`src/rtl/req_ack_pkg.sv`:
```
// req_ack_pkg: state encoding and default parameters shared by the req/ack requester and its checker
package req_ack_pkg;
    typedef enum logic [1:0] {ST_IDLE, ST_REQ, ST_GAP} state_e;
    localparam int DEF_DATA_W  = 8;
    localparam int DEF_TIMEOUT = 8;
    localparam int DEF_GAP     = 1;
    localparam int DEF_CNT_W   = 16;
endpackage

```
`src/rtl/req_ack_sva.sv`:
```
// req_ack_sva: concurrent assertions and covers for the req/ack requester (compiled in only with REQ_ACK_SVA_EN)
// Ports: clk, rst, state, ack, req, busy, done, timeout, spurious_ack, req_data (all observed, none driven).
module req_ack_sva
    import req_ack_pkg::*;
#(
    parameter int DATA_W  = DEF_DATA_W,
    parameter int TIMEOUT = DEF_TIMEOUT,
    parameter int GAP     = DEF_GAP
)(
    input logic              clk,
    input logic              rst,
    input state_e            state,
    input logic              ack,
    input logic              req,
    input logic              busy,
    input logic              done,
    input logic              timeout,
    input logic              spurious_ack,
    input logic [DATA_W-1:0] req_data
);
    a_rise_from_idle: assert property (@(posedge clk) disable iff (rst) $rose(req) |-> $past(state) == ST_IDLE);
    a_data_stable: assert property (@(posedge clk) disable iff (rst) req && $past(req) |-> $stable(req_data));
    a_bounded: assert property (@(posedge clk) disable iff (rst) $rose(req) |-> ##[1:TIMEOUT] (done || timeout));
    a_exclusive: assert property (@(posedge clk) disable iff (rst) !(done && timeout));
    a_busy_covers_req: assert property (@(posedge clk) disable iff (rst) req |-> busy);
    c_done: cover property (@(posedge clk) disable iff (rst) done);
    c_timeout: cover property (@(posedge clk) disable iff (rst) timeout);
    c_spurious: cover property (@(posedge clk) disable iff (rst) $rose(spurious_ack) && !ack);
    c_back_to_back: cover property (@(posedge clk) disable iff (rst) done ##[1:GAP+1] $rose(req));
endmodule

```
`src/rtl/req_ack_requester.sv`:
```
// req_ack_requester: single-outstanding req/ack requester with timeout, idle gap and completion counter
// Ports: clk, rst (sync, active-high); start/start_data command in; ack from responder;
//        busy, req, req_data, done, timeout, spurious_ack, txn_count registered outputs.
// Define REQ_ACK_SVA_EN to compile in the req_ack_sva checker.
module req_ack_requester
    import req_ack_pkg::*;
#(
    parameter int DATA_W  = DEF_DATA_W,
    parameter int TIMEOUT = DEF_TIMEOUT,
    parameter int GAP     = DEF_GAP,
    parameter int CNT_W   = DEF_CNT_W
)(
    input  logic              clk,
    input  logic              rst,
    input  logic              start,
    input  logic [DATA_W-1:0] start_data,
    input  logic              ack,
    output logic              busy,
    output logic              req,
    output logic [DATA_W-1:0] req_data,
    output logic              done,
    output logic              timeout,
    output logic              spurious_ack,
    output logic [CNT_W-1:0]  txn_count
);
    // one counter serves both the REQ wait and the GAP countdown
    localparam int MAXC = TIMEOUT > GAP ? TIMEOUT : GAP;
    localparam int CW   = $clog2(MAXC + 1);
    state_e        state, nxt;
    logic [CW-1:0] cnt;
    logic          hit, expire, gap_end;
    always_comb begin
        hit     = state == ST_REQ && ack;
        expire  = state == ST_REQ && !ack && cnt == CW'(TIMEOUT - 1);
        gap_end = state == ST_GAP && cnt == CW'(GAP > 0 ? GAP - 1 : 0);
        nxt     = state == ST_IDLE ? (start ? ST_REQ : ST_IDLE)
                : (hit || expire)  ? (GAP > 0 ? ST_GAP : ST_IDLE)
                : gap_end          ? ST_IDLE
                : state;
    end
    always_ff @(posedge clk) begin
        if (rst) begin
            state        <= ST_IDLE;
            cnt          <= '0;
            req          <= 1'b0;
            busy         <= 1'b0;
            done         <= 1'b0;
            timeout      <= 1'b0;
            spurious_ack <= 1'b0;
            req_data     <= '0;
            txn_count    <= '0;
        end else begin
            state        <= nxt;
            cnt          <= (nxt != state || state == ST_IDLE) ? '0 : cnt + 1'b1;
            req          <= nxt == ST_REQ;
            busy         <= nxt != ST_IDLE;
            done         <= hit;
            timeout      <= expire;
            spurious_ack <= spurious_ack | (ack & ~req);
            if (state == ST_IDLE && start)
                req_data <= start_data;
            if (hit && txn_count != '1)
                txn_count <= txn_count + 1'b1;
        end
    end
`ifdef REQ_ACK_SVA_EN
    req_ack_sva #(.DATA_W(DATA_W), .TIMEOUT(TIMEOUT), .GAP(GAP)) u_sva (
        .clk(clk), .rst(rst), .state(state), .ack(ack), .req(req), .busy(busy),
        .done(done), .timeout(timeout), .spurious_ack(spurious_ack), .req_data(req_data)
    );
`else
`endif
endmodule

```
`config.mk`:
```
export PLATFORM = asap7
export DESIGN_NAME = req_ack_requester
export DESIGN_NICKNAME = d
export VERILOG_FILES = /design/src/rtl/req_ack_pkg.sv /design/src/rtl/req_ack_sva.sv /design/src/rtl/req_ack_requester.sv
export SDC_FILE = /design/constraint.sdc
export NUM_CORES = 1
export LEC_CHECK = 0
export ABC_CLOCK_PERIOD_IN_PS = 250
export BUFFER_PORTS_ARGS = -buffer_cell BUFx2_ASAP7_75t_R
export CORE_UTILIZATION = 40
export CORNER = BC
export CTS_CLUSTER_DIAMETER = 20
export CTS_CLUSTER_SIZE = 28
export DETAILED_ROUTE_END_ITERATION = 8
export GPL_TIMING_DRIVEN = 0
export PLACE_DENSITY_LB_ADDON = 0.15
export SETUP_SLACK_MARGIN = 5.0
export SLEW_MARGIN = 0
export SYNTH_ARGS = -nofsm -noshare
export SYNTH_HDL_FRONTEND = slang
export SYNTH_HIERARCHICAL = 1
export SYNTH_MINIMUM_KEEP_SIZE = 0
export SYNTH_SLANG_ARGS = --single-unit
```
`constraint.sdc`:
```
# times in ps, capacitances in fF
create_clock -name clk -period 250 [get_ports clk]
set_clock_uncertainty 15 [all_clocks]
set_input_delay 25 -clock clk [delete_from_list [all_inputs] [get_ports clk]]
set_output_delay 25 -clock clk [all_outputs]
set_load 1 [all_outputs]
```
`asap7_excerpts/config.mk`:
```
# From asap7/config.mk (excerpt)
# The design's config.mk overrides what is set with ?=.
export DONT_USE_CELLS          = *x1p*_ASAP7* *xp*_ASAP7*
export DONT_USE_CELLS          += SDF* ICG*
export PLACE_DENSITY ?= 0.60
export MIN_ROUTING_LAYER       ?= M2
export MIN_CLK_ROUTING_LAYER   ?= M4
export MAX_ROUTING_LAYER       ?= M7
```
`asap7_excerpts/tech.lef`:
```
# From asap7/lef/asap7_tech_1x_201209.lef (excerpt)
LAYER M1
  TYPE ROUTING ;
  DIRECTION VERTICAL ;
  PITCH 0.036 ;
  WIDTH 0.018 ;
END M1
LAYER M2
  TYPE ROUTING ;
  DIRECTION HORIZONTAL ;
  WIDTH 0.018 ;
  PITCH 0.045 0.036 ;
END M2
LAYER M3
  TYPE ROUTING ;
  DIRECTION VERTICAL ;
  PITCH 0.036 ;
  WIDTH 0.018 ;
END M3
LAYER M4
  TYPE ROUTING ;
  DIRECTION HORIZONTAL ;
  PITCH 0.048 ;
  WIDTH 0.024 ;
END M4
LAYER M5
  TYPE ROUTING ;
  DIRECTION VERTICAL ;
  PITCH 0.048 ;
  WIDTH 0.024 ;
END M5
LAYER M6
  TYPE ROUTING ;
  DIRECTION HORIZONTAL ;
  PITCH 0.064 ;
  WIDTH 0.032 ;
END M6
LAYER M7
  TYPE ROUTING ;
  DIRECTION VERTICAL ;
  PITCH 0.064 ;
  WIDTH 0.032 ;
  TYPE ROUTING ;
  DIRECTION VERTICAL ;
END M7
# From asap7/lef/asap7sc7p5t_28_R_1x_220121a.lef (excerpt)
SITE asap7sc7p5t
  CLASS CORE ;
  SIZE 0.054 BY 0.270 ;
END asap7sc7p5t
```
`asap7_excerpts/setRC.tcl`:
```
# From asap7/setRC.tcl (excerpt)
# kohm/um and fF/um, for estimates until the routed wires are extracted.
set_layer_rc -layer M2 -resistance 4.62311E-02 -capacitance 1.84542E-01
set_layer_rc -layer M3 -resistance 3.63251E-02 -capacitance 1.53955E-01
set_layer_rc -layer M4 -resistance 2.03083E-02 -capacitance 1.89434E-01
set_layer_rc -layer M5 -resistance 1.93005E-02 -capacitance 1.71593E-01
set_layer_rc -layer M6 -resistance 1.18619E-02 -capacitance 1.76146E-01
set_layer_rc -layer M7 -resistance 1.25311E-02 -capacitance 1.47030E-01
set_wire_rc -signal -resistance 3.23151E-02 -capacitance 1.73323E-01
set_wire_rc -clock -resistance 5.13971E-02 -capacitance 1.44549E-01
```
`asap7_excerpts/cells.lib`:
```
/* Parts of the Liberty data used for synthesis and timing (excerpt, values as in the source). It
   holds, for a selection of cell families, the type with the most instances after synthesis of the
   first run. It also covers part of the worst setup path after layout of the first run. Delay
   tables are given for some arcs of that path, cut to the rows and columns near its slews and
   loads. All files have the units and conditions of the first. Everything else is left out. */
/* asap7/lib/NLDM/asap7sc7p5t_INVBUF_RVT_FF_nldm_220122.lib.gz */
library (asap7sc7p5t_INVBUF_RVT_FF_nldm_211120) {
  delay_model : table_lookup;
  capacitive_load_unit (1,ff);
  leakage_power_unit : "1pW";
  time_unit : "1ps";
  voltage_unit : "1V";
  nom_temperature : 0;
  nom_voltage : 0.77;
  operating_conditions (PVT_0P77V_0C) {
    process : 1;
    temperature : 0;
    voltage : 0.77;
  }
  cell (INVx1_ASAP7_75t_R) {
    area : 0.04374;
    leakage_power () {
      value : 32.6162;
    }
    pin (Y) {
      direction : output;
      function : "!A";
    }
    pin (A) {
      direction : input;
      capacitance : 0.683716;
    }
  }
}
/* asap7/lib/NLDM/asap7sc7p5t_OA_RVT_FF_nldm_211120.lib.gz */
library (asap7sc7p5t_OA_RVT_FF_nldm_211120) {
  cell (OA211x2_ASAP7_75t_R) {
    area : 0.11664;
    leakage_power () {
      value : 109.87;
    }
    pin (Y) {
      direction : output;
      function : "(A1 * B * C) + (A2 * B * C)";
    }
    pin (A1) {
      direction : input;
      capacitance : 0.541166;
    }
    pin (A2) {
      direction : input;
      capacitance : 0.570419;
    }
    pin (B) {
      direction : input;
      capacitance : 0.437017;
    }
    pin (C) {
      direction : input;
      capacitance : 0.447261;
    }
  }
}
/* asap7/lib/NLDM/asap7sc7p5t_SIMPLE_RVT_FF_nldm_211120.lib.gz */
library (asap7sc7p5t_SIMPLE_RVT_FF_nldm_250407) {
  lu_table_template (delay_template_7x7) {
    variable_1 : input_net_transition;
    variable_2 : total_output_net_capacitance;
  }
  cell (AND2x2_ASAP7_75t_R) {
    area : 0.08748;
    cell_leakage_power : 91.3895;
    leakage_power () {
      value : 91.3895;
    }
    pin (Y) {
      direction : output;
      function : "(A * B)";
    }
    pin (A) {
      direction : input;
      capacitance : 0.565527;
    }
    pin (B) {
      direction : input;
      capacitance : 0.577011;
    }
  }
  cell (AND3x2_ASAP7_75t_R) {
    area : 0.10206;
    pin (Y) {
      direction : output;
      function : "(A * B * C)";
      timing () {
        related_pin : "B";
        timing_sense : positive_unate;
        timing_type : combinational;
        cell_rise (delay_template_7x7) {
          index_1 ("5, 10, 20");
          index_2 ("1.44, 2.88");
          values ( \
            "20.4906, 23.4198", \
            "21.4611, 24.3906", \
            "23.4622, 26.3911" \
          );
        }
      }
    }
    pin (A) {
      direction : input;
      capacitance : 0.654126;
    }
    pin (B) {
      direction : input;
      capacitance : 0.612335;
    }
    pin (C) {
      direction : input;
      capacitance : 0.645518;
    }
  }
  cell (NAND2x2_ASAP7_75t_R) {
    area : 0.1458;
    pin (Y) {
      direction : output;
      function : "(!A) + (!B)";
      timing () {
        related_pin : "B";
        timing_sense : negative_unate;
        timing_type : combinational;
        cell_rise (delay_template_7x7) {
          index_1 ("20, 40, 80");
          index_2 ("1.44, 2.88, 5.76");
          values ( \
            "10.1703, 12.9648, 17.418", \
            "13.4707, 17.103, 22.9483", \
            "18.4065, 23.1983, 30.8732" \
          );
        }
      }
    }
    pin (A) {
      direction : input;
      capacitance : 2.09909;
    }
    pin (B) {
      direction : input;
      capacitance : 2.22176;
    }
  }
  cell (NOR2x1_ASAP7_75t_R) {
    area : 0.08748;
    cell_leakage_power : 45.8729;
    leakage_power () {
      value : 45.8729;
    }
    pin (Y) {
      direction : output;
      function : "(!A * !B)";
    }
    pin (A) {
      direction : input;
      capacitance : 1.08944;
    }
    pin (B) {
      direction : input;
      capacitance : 1.10419;
    }
  }
  cell (OR3x2_ASAP7_75t_R) {
    area : 0.10206;
    pin (Y) {
      direction : output;
      function : "(A) + (B) + (C)";
      timing () {
        related_pin : "C";
        timing_sense : positive_unate;
        timing_type : combinational;
        cell_rise (delay_template_7x7) {
          index_1 ("10, 20, 40, 80");
          index_2 ("1.44, 2.88");
          values ( \
            "14.0568, 16.3105", \
            "16.7961, 19.055", \
            "20.5138, 22.815", \
            "25.2452, 27.6359" \
          );
        }
      }
    }
    pin (A) {
      direction : input;
      capacitance : 0.654571;
    }
    pin (B) {
      direction : input;
      capacitance : 0.613134;
    }
    pin (C) {
      direction : input;
      capacitance : 0.643408;
    }
  }
  cell (OR4x2_ASAP7_75t_R) {
    area : 0.11664;
    pin (Y) {
      direction : output;
      function : "(A) + (B) + (C) + (D)";
      timing () {
        related_pin : "A";
        timing_sense : positive_unate;
        timing_type : combinational;
        cell_fall (delay_template_7x7) {
          index_1 ("20, 40");
          index_2 ("2.88, 5.76, 11.52");
          values ( \
            "34.8224, 40.0703, 48.6542", \
            "40.4556, 45.665, 54.2559" \
          );
        }
      }
    }
    pin (A) {
      direction : input;
      capacitance : 0.656953;
    }
    pin (B) {
      direction : input;
      capacitance : 0.61397;
    }
    pin (C) {
      direction : input;
      capacitance : 0.611683;
    }
    pin (D) {
      direction : input;
      capacitance : 0.629715;
    }
  }
  cell (OR5x1_ASAP7_75t_R) {
    area : 0.11664;
    pin (Y) {
      direction : output;
      function : "(A) + (B) + (C) + (D) + (E)";
      timing () {
        related_pin : "D";
        timing_sense : positive_unate;
        timing_type : combinational;
        cell_fall (delay_template_7x7) {
          index_1 ("20, 40, 80");
          index_2 ("0.72, 1.44, 2.88");
          values ( \
            "33.6021, 36.7786, 41.9195", \
            "36.3921, 39.5975, 44.7668", \
            "40.2084, 43.5131, 48.8743" \
          );
        }
      }
    }
    pin (A) {
      direction : input;
      capacitance : 0.56734;
    }
    pin (B) {
      direction : input;
      capacitance : 0.522478;
    }
    pin (C) {
      direction : input;
      capacitance : 0.520474;
    }
    pin (D) {
      direction : input;
      capacitance : 0.52088;
    }
    pin (E) {
      direction : input;
      capacitance : 0.561649;
    }
  }
}
/* asap7/lib/NLDM/asap7sc7p5t_SEQ_RVT_FF_nldm_220123.lib */
library (asap7sc7p5t_SEQ_RVT_FF_nldm_220123) {
  lu_table_template (delay_template_7x7) {
    variable_1 : input_net_transition;
    variable_2 : total_output_net_capacitance;
  }
  cell (DFFHQNx1_ASAP7_75t_R) {
    area : 0.2916;
    leakage_power () {
      value : 150.698;
    }
    pin (QN) {
      direction : output;
      function : "IQN";
      timing () {
        related_pin : "CLK";
        timing_sense : non_unate;
        timing_type : rising_edge;
        cell_fall (delay_template_7x7) {
          index_1 ("10, 20, 40, 80");
          index_2 ("2.88, 5.76");
          values ( \
            "43.095, 51.954", \
            "45.8049, 54.6668", \
            "49.7248, 58.5865", \
            "54.8955, 63.7651" \
          );
        }
      }
    }
    pin (CLK) {
      direction : input;
      capacitance : 0.52201;
    }
    pin (D) {
      direction : input;
      capacitance : 0.62135;
    }
    ff (IQN,IQNN) {
      clocked_on : "CLK";
      next_state : "!D";
    }
  }
}
```
* Word level (Yosys, flattened, before mapping) *
Index checks and enable logic that the tools add are counted.

storage, ports and cells
  output and inout port bits = 29
  latch bits = 0
  memories kept = 0
  word-level logic and storage cells = 37
  memory bits (writable) = 0
  input port bits = 12
  memory bits (read-only) = 0
  flip-flop bits (word level) = 35

operators by class
  add/subtract/negate cells = 2
  multiply operators = 0
  shift-type cells = 0
  bitwise gates (word level) = 3
  div/mod/pow operators = 0
  reductions and logical operators = 13
  mux-type cells = 4
  equality and inequality tests = 6
  magnitude comparators = 0

operators by type and width
  kind                     count
  $add A16 B1 Y16 const B  1
  $ne A16 B16 Y1 const B   1
  $logic_and A1 B1 Y1      6
  $mux W2                  3
  $add A4 B1 Y4 const B    1
  $eq A2 B1 Y1 const B     2
  $eq A4 B3 Y1 const B     1
  $logic_not A4 Y1         1
  $eq A2 B2 Y1 const B     1
  $logic_not A2 Y1         1
  $logic_or A1 B1 Y1       2
  $ne A2 B2 Y1             1
  $reduce_bool A2 Y1       1
  $reduce_or A2 Y1         1
  $and A1 B1 Y1            1
  $logic_not A1 Y1         1
  $mux W1                  1
  $not A1 Y1               1
  $or A1 B1 Y1             1

* Logic depth before layout (Yosys ltp) *
Gate-level depths: netlist of the first run.

  depth in word-level cells = 9
  gate-level depth with buffers = 6
  gate-level depth less buffers = 5

* Worst setup path before layout of the first run *
Ideal clock, no wire load.

  path type = reg2reg
  start = register txn_count[7]
  end = register txn_count[1]
  stages on the path, launching flop included = 6
  path buffers = 0
  arrival = 174.6 ps
  clock period less this slack = 204.5 ps
  required time = 220.1 ps
  path slack = 45.5 ps
  library setup time = 14.9 ps
  path through = DFFHQNx1 > OR5x1 > OR4x2 > AND3x1 > XNOR2x2 > AND2x4

on the way
  word-level cells in the longest chain between the ends = 2

ends and longest elaborated chain
  item                    line                     text
  from (decl)             req_ack_requester.sv:24  output logic [CNT_W-1:0] txn_count
  from (signal assigned)  req_ack_requester.sv:63  txn_count <= txn_count + 1'b1;
  $ne A16 B16 Y1          req_ack_requester.sv:62  if (hit && txn_count != '1)
  $logic_and A1 B1 Y1     req_ack_requester.sv:62

Every way passes these cells.
A chain may end at the register's enable or synchronous reset.

* Worst setup path after layout of the first run *
  start = register txn_count[7]
  end = register txn_count[5]

Same word-level chain as after synthesis.

* Cells and area after synthesis of the first run, for the excerpt's cell types *
cells by type
  cell              count  total area (um2)
  INVx1             36     1.575
  DFFHQNx1          35     10.206
  AND2x2            14     1.225
  OA211x2           10     1.166
  NOR2x1            10     0.875
  OR5x1             3      0.350
  AND3x2            2      0.204
  NAND2x2           1      0.146
  OR4x2             1      0.117
  OR3x2             1      0.102
  other types (19)  64     6.751
  all cells         177    22.716

* Worst setup path after layout of the first run, arc by arc *
Loads are pin plus wire capacitance. Wire resistance can move a delay away from a plain table lookup.

start of the path
  path type = reg2reg
  clock arrival at the launching flip-flop = 37.6 ps

arc by arc
  cell      pins       edges         input wire delay (ps)  input slew (ps)  load (fF)  arc delay (ps)  arrival at the output (ps)
  DFFHQNx1  CLK -> QN  rise -> fall  0.0                    24.4             3.90       49.7            87.3
  OR5x1     D -> Y     fall -> fall  0.2                    30.6             2.53       42.0            129.5
  OR4x2     A -> Y     fall -> fall  0.2                    21.5             7.30       42.4            172.1
  NAND2x2   B -> Y     fall -> rise  0.6                    28.5             3.99       16.4            189.1
  OR3x2     C -> Y     rise -> rise  0.8                    20.5             1.82       17.4            207.3
  AND3x2    B -> Y     rise -> rise  0.1                    8.8              0.71       19.7            227.1

at the end point
  arrival = 227.2 ps
  required time = 265.2 ps
  path slack = 38.0 ps

==> results.json, run 1 <==
{
  "wl_m4_um": 33,
  "grt_pass1_wl_um": 689,
  "m4_usage": 0.03032,
  "vias_per_cell": 5.459,
  "dpl.hpwl_um": 297.5,
  "globalRoutem2Util": 0.1314,
  "final_max_slew_viol_count": 0,
  "required_ps": 265,
  "crit-reg2reg-launch": "txn_count[7]",
  "min-delay-start": "start_data[4]",
  "synthToLayoutAreaGrowth_pct": 26.25,
  "fp.coreArea_um2": 54.72,
  "powerDensity_nw_per_um2": 13860,
  "multi_input_area_um2": 10.57,
  "ys_ff_latch": 35,
  "ys.flop_type": "DFFHQNx1",
  "placed_cells": 270,
  "fp-row-count": 27,
  "fill_cells": 320,
  "fin_cells": 290,
  "register_area_um2": 10.21,
  "rsz0062_at_grt": "no",
  "crit_arrival_ps": 227,
  "worst_slew_pin_slew_ps": 39.48,
  "yosys.cell_types.count": 29,
  "utilization": 0.5241,
  "clock_path_buffers": 2,
  "hold-worst-slack_ps": 2.533,
  "cts_htree_levels": 2,
  "die_h_um": 9.535,
  "cts.sinks": 35,
  "drive_above_1_share": 0.4534,
  "relSlewSlack": 0.8766,
  "diodes": 0,
  "p_leak_nw": 17.30,
  "layout.nets": 247,
  "path_class": "reg -> reg",
  "seqPwrFrac": 0.568,
  "gp_congestion": 0.5082,
  "hp-class": "in -> reg",
  "r2r-end": "txn_count[5]",
  "fin_crit_sh": 0.8478,
  "drc": 0,
  "grt_pass1_vias": 1598,
  "power_mw": 0.3975,
  "status": "finished clean",
  "ant_nets": 0,
  "holdPathEnd": "req_data[4]",
  "grt_busiest_layer": "M2",
  "grt_max_degree": 11,
  "slowest_stage": "DFFHQNx1",
  "switching_power_mw": 0.09911,
  "dr_wl_m3_um": 171,
  "path_cells": "OR5x1 -> OR4x2 -> NAND2x2 -> OR3x2 -> AND3x2",
  "comb_power_share": 0.125,
  "crit_start": "txn_count[7]",
  "worst_path_largest_cell_delay_ps": 50,
  "p_int_mw": 0.2984,
  "switching_share": 0.2493,
  "seq_area_frac_synth": 0.4493,
  "dr.pass1.iters": 3,
  "crit_path_end_kind": "register",
  "chipWidth_um": 9.535,
  "syn_avg_cell_area_um2": 0.1283,
  "clkPwrFrac": 0.307,
  "overflow": 0,
  "finalHoldViolCount": 0,
  "port-buffer-count": 39,
  "cts_buffers": 5,
  "cts_setup_buffers": 0,
  "path_max_fanout": 7,
  "setup_viol": 0,
  "drt_iter0_drc": 4,
  "critPathLaunchType": "register",
  "holdPathStages": 3,
  "setup-tns-final_ps": 0,
  "use_m3": 0.1101,
  "irDropWorstVdd_uv": 2962,
  "syn_nets": 189,
  "fmax_ghz": 4.718,
  "gr-usage-all-layers": 0.06042,
  "root_buffer": "BUFx2",
  "routed_wl_um": 403,
  "vias": 1583,
  "synth_warnings": 32,
  "min_period_ps": 212.0,
  "clk_pin_slew_ps": 24,
  "syn-cell-area_um2": 22.72,
  "avgRoutedWirePerCell_um": 1.390,
  "die_area_um2": 90.92,
  "syn_inst": 177,
  "maxCapViolations": 0,
  "clkLatencyLatePin_ps": 38,
  "ioPinCount": 41,
  "cts_tree": "done",
  "wirelength_m2_um": 177,
  "r2r.worst_path.cells": 5,
  "rrSetupSlack_ps": 38,
  "synthArstFlopShare": 0,
  "start_util": 0.4151
}
-- kinds of logic (layout without fill, tap and decap cells) --
| group | Yosys count | in the layout | synth area share |
|---|---|---|---|
| DFF | 35 | 35 | 0.4493 |
| AOI/OAI and AO/OA | 27 | 27 | 0.1316 |
| and+or+nand+nor | 66 | 66 | 0.2747 |
| buffers and inverters | 41 | 100 | 0.08537 |
| xor gates and xnor gates | 8 | 8 | 0.05905 |
-- flip-flops by register name (all words and copies together), names as in the netlist --
| register | count |
|---|---|
| busy | 1 |
| cnt | 4 |
| done | 1 |
| req | 1 |
| req_data | 8 |
| spurious_ack | 1 |
| state | 2 |
| timeout | 1 |
| txn_count | 16 |
-- worst max path at each step --
stage                         endpoint  cells after the start
after floorplan           txn_count[1]                      5
after global placement    txn_count[5]                      5
after detailed placement  txn_count[5]                      5
after CTS                 txn_count[5]                      5
after global routing      txn_count[5]                      5
final                     txn_count[5]                      5
-- metal layers --
| metal | vias up | share of wire |
|---|---|---|
| M5 | 0 | 0.050 |
| M3 | 72 | 0.42 |
| M4 | 25 | 0.082 |
| M2 | 806 | 0.44 |
| M1 | 680 | - |
| M7 | - | 0 |
| M6 | 0 | 0 |
-- worst max-delay path, delay by kind of cell (launching register included) --
family,cells,cell delay [ps]
and+or+nand+nor,5,138
DFF,1,50
-- power groups by stage --
stage	registers, mW	clock network [mW]	logic (mW)
floorplan	0.234	0	0.0316
global placement	0.234	0	0.0459
detailed placement	0.234	0	0.0460
CTS	0.226	0.124	0.0500
global route	0.227	0.131	0.0525
finish	0.226	0.122	0.0497
-- cells in the mapped netlist, types with 2 or more instances --
cell | n | area share
OA21x2 | 5 | 0.022
OR3x1 | 6 | 0.023
DFFHQNx1 | 35 | 0.45
XNOR2x2 | 3 | 0.021
NOR2x1 | 10 | 0.039
OAI21x1 | 4 | 0.021
AO21x1 | 5 | 0.019
OR4x1 | 3 | 0.013
AND2x2 | 14 | 0.054
BUFx2 | 5 | 0.016
NAND2x1 | 9 | 0.035
XNOR2x1 | 4 | 0.031
OR5x1 | 3 | 0.015
INVx1 | 36 | 0.069
AND3x1 | 8 | 0.031
AND3x2 | 2 | 0.0090
OA211x2 | 10 | 0.051
AOI21x1 | 2 | 0.010
OR2x2 | 3 | 0.012
-- stage by stage --
stage	instance area, um2	setup WS, ps
final	28.68	38.05
after CTS	28.61	38.72
after global placement	27.13	36.55
after floorplan	22.72	45.51
after detailed placement	27.13	37.48
after global routing	28.68	32.86
-- layout make-up --
class	count	area share
plain buffers	5	0.01271
well taps	54	0.05491
multi-input cells	101	0.3686
repair buffers	51	0.1296
flip-flops and latches	35	0.3559
inverters	36	0.05491
clock buffers	8	0.02339
-- timing repair --
action	CTS	global route
endpoints found under the setup margin	0	0
endpoints found under the hold margin	12	1
hold buffers	11	1
resized for setup	0	0
-- cells in the final DEF (no fill, tap or decap) --
cell,netlist,final
BUFx2,5,62
NOR2x1,10,10
AO21x1,5,5
OA21x2,5,5
AND3x1,8,8
OA211x2,10,10
XOR2x2,1,1
XNOR2x2,3,3
NOR3x1,1,1
AOI21x1,2,2
OR3x1,6,6
AOI211x1,1,1
BUFx4f,0,2
OR5x1,3,3
AND2x2,14,14
NAND2x1,9,9
AND2x4,1,1
XNOR2x1,4,4
AND4x1,1,1
DFFHQNx1,35,35
OR4x1,3,3
OR3x2,1,1
NAND2x2,1,1
INVx1,36,36
OAI21x1,4,4
AND3x2,2,2
AND5x1,1,1
OR2x2,3,3
AND4x2,1,1
OR4x2,1,1
Note: power is estimated with default switching activity, not from simulation.
==> inputs of run 2 (changes only) <==
- ABC_AREA: unset -> 1
- ABC_CLOCK_PERIOD_IN_PS: 250 -> 170
- clock period: 250 -> 170 ps (I/O delays scaled with it)
==> run 2 against run 1 <==
Against the previous run: the run now ends with negative setup slack unresolved; clock-buffer cell count stayed put; register-to-register slack got worse by 65 ps; clock power increased by 61%; total power is 70% higher; critical endpoint is now txn_count[1]; largest cell class unchanged; highest routed layer unchanged.
==> results.json, run 2 <==
{
  "cts.sinks": 35,
  "fill_cells": 410,
  "p_leak_nw": 26.91,
  "hold-worst-slack_ps": 2.279,
  "fp-row-count": 30,
  "synth_top_area_share": 0.3612,
  "grt_max_degree": 11,
  "pre_cts_slack_ps": -52.55,
  "clkLatencyLatePin_ps": 38,
  "fp.coreArea_um2": 67.80,
  "path_class": "reg -> reg",
  "synthToLayoutAreaGrowth_pct": 38.03,
  "synth.most_common_cell": "INVx1",
  "finalHoldViolCount": 0,
  "status": "complete, but fails checks",
  "irDropWorstVdd_uv": 4628,
  "required_ps": 193,
  "syn_nets": 237,
  "start_util": 0.4168,
  "relSlewSlack": 0.8498,
  "cts_tree": "done",
  "crit_start": "txn_count[5]",
  "register_area_um2": 10.24,
  "synthArstFlopShare": 0,
  "final_cell_mix": "BUFx2, INVx1, DFFHQNx1, BUFx3, NAND2x1",
  "top_register": "txn_count",
  "crit-reg2reg-launch": "txn_count[5]",
  "ant_nets": 0,
  "layout.nets": 335,
  "grt_pass1_wl_um": 843,
  "clk_pin_slew_ps": 24,
  "ys.flop_type": "DFFHQNx1",
  "drive_above_1_share": 0.5031,
  "synth_common_cells": "INVx1, DFFHQNx1, NAND2x1",
  "holdPathStages": 4,
  "rrSetupSlack_ps": -27,
  "vias": 2010,
  "clock_path_buffers": 2,
  "largest_reg_flops": 16,
  "gr-usage-all-layers": 0.05993,
  "gp_congestion": 0.5208,
  "yosys.cell_types.count": 28,
  "ys_ff_latch": 35,
  "routed_wl_um": 508,
  "root_buffer": "BUFx2",
  "final_max_slew_viol_count": 0,
  "setup_slack_ps": -26.61,
  "port-buffer-count": 39,
  "syn-cell-area_um2": 28.26,
  "grt_pass1_vias": 1934,
  "dpl.hpwl_um": 354.8,
  "synth_warnings": 32,
  "yosys-top-cells-area": "DFFHQNx1, INVx1, NAND2x1",
  "yosysTopAreaCell": "DFFHQNx1",
  "rsz0062_at_grt": "yes",
  "diodes": 0,
  "drc": 0,
  "die_h_um": 10.40,
  "avgRoutedWirePerCell_um": 1.323,
  "vias_per_cell": 5.234,
  "syn_avg_cell_area_um2": 0.1256,
  "fmax_ghz": 5.086,
  "holdPathEnd": "timeout",
  "path_max_fanout": 7,
  "fin_crit_sh": 1.157,
  "setup_viol": 15,
  "cts_buffers": 5,
  "syn_inst": 225,
  "crit_arrival_ps": 219,
  "chipWidth_um": 10.40,
  "overflow": 0,
  "critPathLaunchType": "register",
  "worst_slew_pin_slew_ps": 48.07,
  "min_period_ps": 196.6,
  "multi_input_area_um2": 15.09,
  "hp-class": "in -> reg",
  "cts_htree_levels": 2,
  "violations": "negative setup slack",
  "min-delay-start": "ack",
  "crit_path_end_kind": "register",
  "maxCapViolations": 0,
  "r2r.worst_path.cells": 9,
  "dr.pass1.iters": 3,
  "r2r-end": "txn_count[1]",
  "setup-tns-final_ps": -346.1,
  "largest_registers": "txn_count x16, req_data x8, cnt x4",
  "die_area_um2": 108.2,
  "final_common_cell": "BUFx2",
  "powerDensity_nw_per_um2": 17300,
  "drt_iter0_drc": 12,
  "seq_area_frac_synth": 0.3612,
  "ioPinCount": 41
}
## run 2: cell type report
cell class | count | area share
sequential | 35 | 0.2624
timing repair buffer | 91 | 0.1996
multi-input combinational | 133 | 0.3869
inverter | 51 | 0.06206
clock buffer | 8 | 0.01907
tap | 60 | 0.04486
buffer | 6 | 0.02505
## run 2: per-stage QoR
stage / power (mW) / instances / utilization / cell area (um2)
6_report: 0.6748 / 384 / 0.5753 / 39.00
5_1_grt: 0.6975 / 384 / 0.5753 / 39.00
4_1_cts: 0.6710 / 377 / 0.5602 / 37.98
3_5_place_dp: 0.4595 / 324 / 0.4849 / 32.88
3_3_place_gp: 0.4591 / 324 / 0.4849 / 32.88
2_1_floorplan: 0.4327 / 225 / - / 28.29
## run 2: how the worst max path moves through the flow
stage	end	slack [ps]	cells past startpoint
6_report	txn_count[1]	-27	9
5_1_grt	txn_count[1]	-34	9
4_1_cts	txn_count[7]	-28	9
3_5_place_dp	txn_count[10]	-53	7
3_3_place_gp	txn_count[10]	-52	7
2_1_floorplan	txn_count[10]	-38	9
## run 2: where the power goes
part / total [mW] / internal [mW] / switching [mW]
registers: 0.335 / 0.328 / 0.00669
clock network: 0.196 / 0.0941 / 0.102
logic: 0.144 / 0.0743 / 0.0693
total: 0.675 / 0.496 / 0.178
## run 2: layer usage
metal  routed length (um)  global-route usage  part of all wire  vias to the layer above
M2                    202              0.1262              0.40                     1029
M7                      0                   0                 0                        -
M6                      0                   0                 0                        0
M5                     12             0.01614             0.024                        0
M1                      -                   -                 -                      881
M4                     38             0.02735             0.075                       24
M3                    255              0.1219              0.50                       76
## run 2: worst max-delay path: stages, from the launching register on
cell and delay, ps:
DFFHQNx1 47, NOR2x1 19, NAND2x2 15, BUFx6f 15, NOR3x2 10, NAND2x2 20
OAI21x1 12, BUFx6f 19, OAI21x1 15, NOR2x2 8
## run 2: what timing repair did
item / in CTS / in global routing
resized for setup: 12 / 7
hold buffers: 13 / 0
pin swaps: 22 / 17
cloned: 1 / 1
endpoints found under the hold margin: 21 / 0
endpoints found under the setup margin: 28 / 26
setup buffers: 31 / 7
## run 2: cells by family after synthesis
| group | after synthesis | share of synthesized area |
|---|---|---|
| compound gates | 44 | 0.1775 |
| flops | 35 | 0.3612 |
| xor+xnor | 4 | 0.02270 |
| buf+inv | 57 | 0.1109 |
| simple gates | 85 | 0.3277 |
==> inputs of run 3 (changes only) <==
==> constraint.sdc (replaced) <==
# times in ps, capacitances in fF
create_clock -name clk -period 170 [get_ports clk]
set_clock_uncertainty 15 [all_clocks]
set_input_delay 34 -clock clk [delete_from_list [all_inputs] [get_ports clk]]
set_output_delay 34 -clock clk [all_outputs]
set_load 1 [all_outputs]
==> run 3 against run 2 <==
Against the previous run: the flow still finishes with violations (negative setup slack); clock power hardly changed; hold slack better by 0.73 ps; final cell count is 1.6% higher; largest cell class unchanged; largest power group unchanged.
==> results.json, run 3 (synthesized netlist as in run 2, its figures left out) <==
{
  "status": "complete, but fails checks",
  "violations": "negative setup slack",
  "utilization": 0.5910,
  "dr.pass1.iters": 3,
  "maxCapViolations": 0,
  "die_h_um": 10.40,
  "dpl.hpwl_um": 354.8,
  "vias_per_cell": 5.259,
  "largest_registers": "txn_count x16, req_data x8, cnt x4",
  "clk_pin_slew_ps": 25,
  "cts.sinks": 35,
  "clkPwrFrac": 0.293,
  "cts_htree_levels": 2,
  "drt_iter0_drc": 18,
  "clock_path_buffers": 2,
  "worst_slew_pin_slew_ps": 48.10,
  "die_area_um2": 108.2,
  "fin_crit_sh": 1.156,
  "min_period_ps": 196.4,
  "avgRoutedWirePerCell_um": 1.310,
  "chipWidth_um": 10.40,
  "grt_pass1_wl_um": 831,
  "required_ps": 193,
  "crit_path_end_kind": "register",
  "cts_buffers": 5,
  "p_int_mw": 0.4965,
  "switching_share": 0.2660,
  "routed_wl_um": 511,
  "rrSetupSlack_ps": -26,
  "relSlewSlack": 0.8497,
  "irDropWorstVdd_uv": 4428,
  "p_leak_nw": 29.50,
  "comb_power_share": 0.212,
  "path_class": "reg -> reg",
  "gr-usage-all-layers": 0.05896,
  "fill_cells": 400,
  "path_max_fanout": 7,
  "largest_reg_flops": 16,
  "pre_cts_slack_ps": -52.55,
  "drive_above_1_share": 0.5394,
  "ioPinCount": 41,
  "final_common_cell": "BUFx3",
  "fp.coreArea_um2": 67.80,
  "overflow": 0,
  "synthToLayoutAreaGrowth_pct": 41.80,
  "port-buffer-count": 39,
  "root_buffer": "BUFx2",
  "vias": 2051,
  "multi_input_area_um2": 15.10,
  "register_area_um2": 10.25,
  "ant_nets": 0,
  "setup_slack_ps": -26.44,
  "cts_tree": "done",
  "setup_viol": 18,
  "rsz0062_at_grt": "yes",
  "layout.nets": 341,
  "start_util": 0.4168,
  "grt_max_degree": 11,
  "hp-class": "in -> reg",
  "crit_arrival_ps": 220,
  "powerDensity_nw_per_um2": 16880,
  "clkLatencyLatePin_ps": 38,
  "fp-row-count": 30,
  "final_cell_mix": "BUFx3, INVx1, BUFx2, DFFHQNx1, NAND2x1",
  "drc": 0,
  "fmax_ghz": 5.091,
  "switching_power_mw": 0.1800,
  "grt_pass1_vias": 1918,
  "gp_congestion": 0.5208,
  "diodes": 0,
  "seqPwrFrac": 0.495,
  "top_register": "txn_count",
  "final_max_slew_viol_count": 0,
  "finalHoldViolCount": 0,
  "critPathLaunchType": "register"
}
[run 3: power groups by stage]
stage	Clock (mW)	Sequential [mW]	Combinational [mW]
4_1_cts	0.202	0.335	0.133
6_report	0.198	0.335	0.143
3_5_place_dp	0	0.348	0.111
5_1_grt	0.213	0.336	0.150
2_1_floorplan	0	0.347	0.0853
3_3_place_gp	0	0.348	0.111
[run 3: area by class of cell]
cell class | instances | share of cell area
Timing Repair Buffer | 97 | 0.2165
Multi-Input combinational cell | 133 | 0.3770
Clock buffer | 8 | 0.01856
Inverter | 51 | 0.06405
Buffer | 6 | 0.02438
Sequential cell | 35 | 0.2558
Tap cell | 60 | 0.04367
[run 3: through the flow]
step           instance area (um2)  TNS (ps)  total power [mW]  hold slack, ps  instances
3_5_place_dp                 32.88    -719.9            0.4595           21.33        324
4_1_cts                      38.27    -365.1            0.6691           2.213        374
3_3_place_gp                 32.88    -709.8            0.4591           21.15        324
5_1_grt                      40.07    -484.0            0.6982           1.922        390
6_report                     40.07    -358.3            0.6765           3.010        390
2_1_floorplan                28.29    -487.0            0.4327           20.26        225
[run 3: worst paths after layout]
path	from	endpoint	cells after the start
setup / recovery	txn_count[5]	txn_count[1]	9
hold / removal	rst	busy	3
setup reg to reg	txn_count[5]	txn_count[1]	9
hold reg to reg	txn_count[15]	txn_count[15]	2
[run 3: layer usage]
layer  part of all wire  wire length (um)  GRT usage  up-vias
M1                    -                 -          -      893
M2                 0.40               202     0.1276     1052
M3                 0.49               252     0.1159       83
M4                0.080                41    0.02698       23
M5                0.029                15    0.01729        0
M6                    0                 0          0        0
M7                    0                 0          0        -
[run 3: worst max-delay path, cell delays in order (launching register included)]
cell and delay [ps]:
DFFHQNx1 47, NOR2x1 19, NAND2x2 15, BUFx6f 15, NOR3x2 10, NAND2x2 20
OAI21x1 12, BUFx6f 19, OAI21x1 15, NOR2x2 8
[run 3: repair_timing]
action | CTS | global route
hold buffers | 1 | 0
gates cloned | 1 | 1
endpoints found under the hold margin | 8 | 0
setup endpoints to repair | 37 | 36
resized for setup | 34 | 9
setup buffers | 40 | 17
pin swaps | 23 | 25
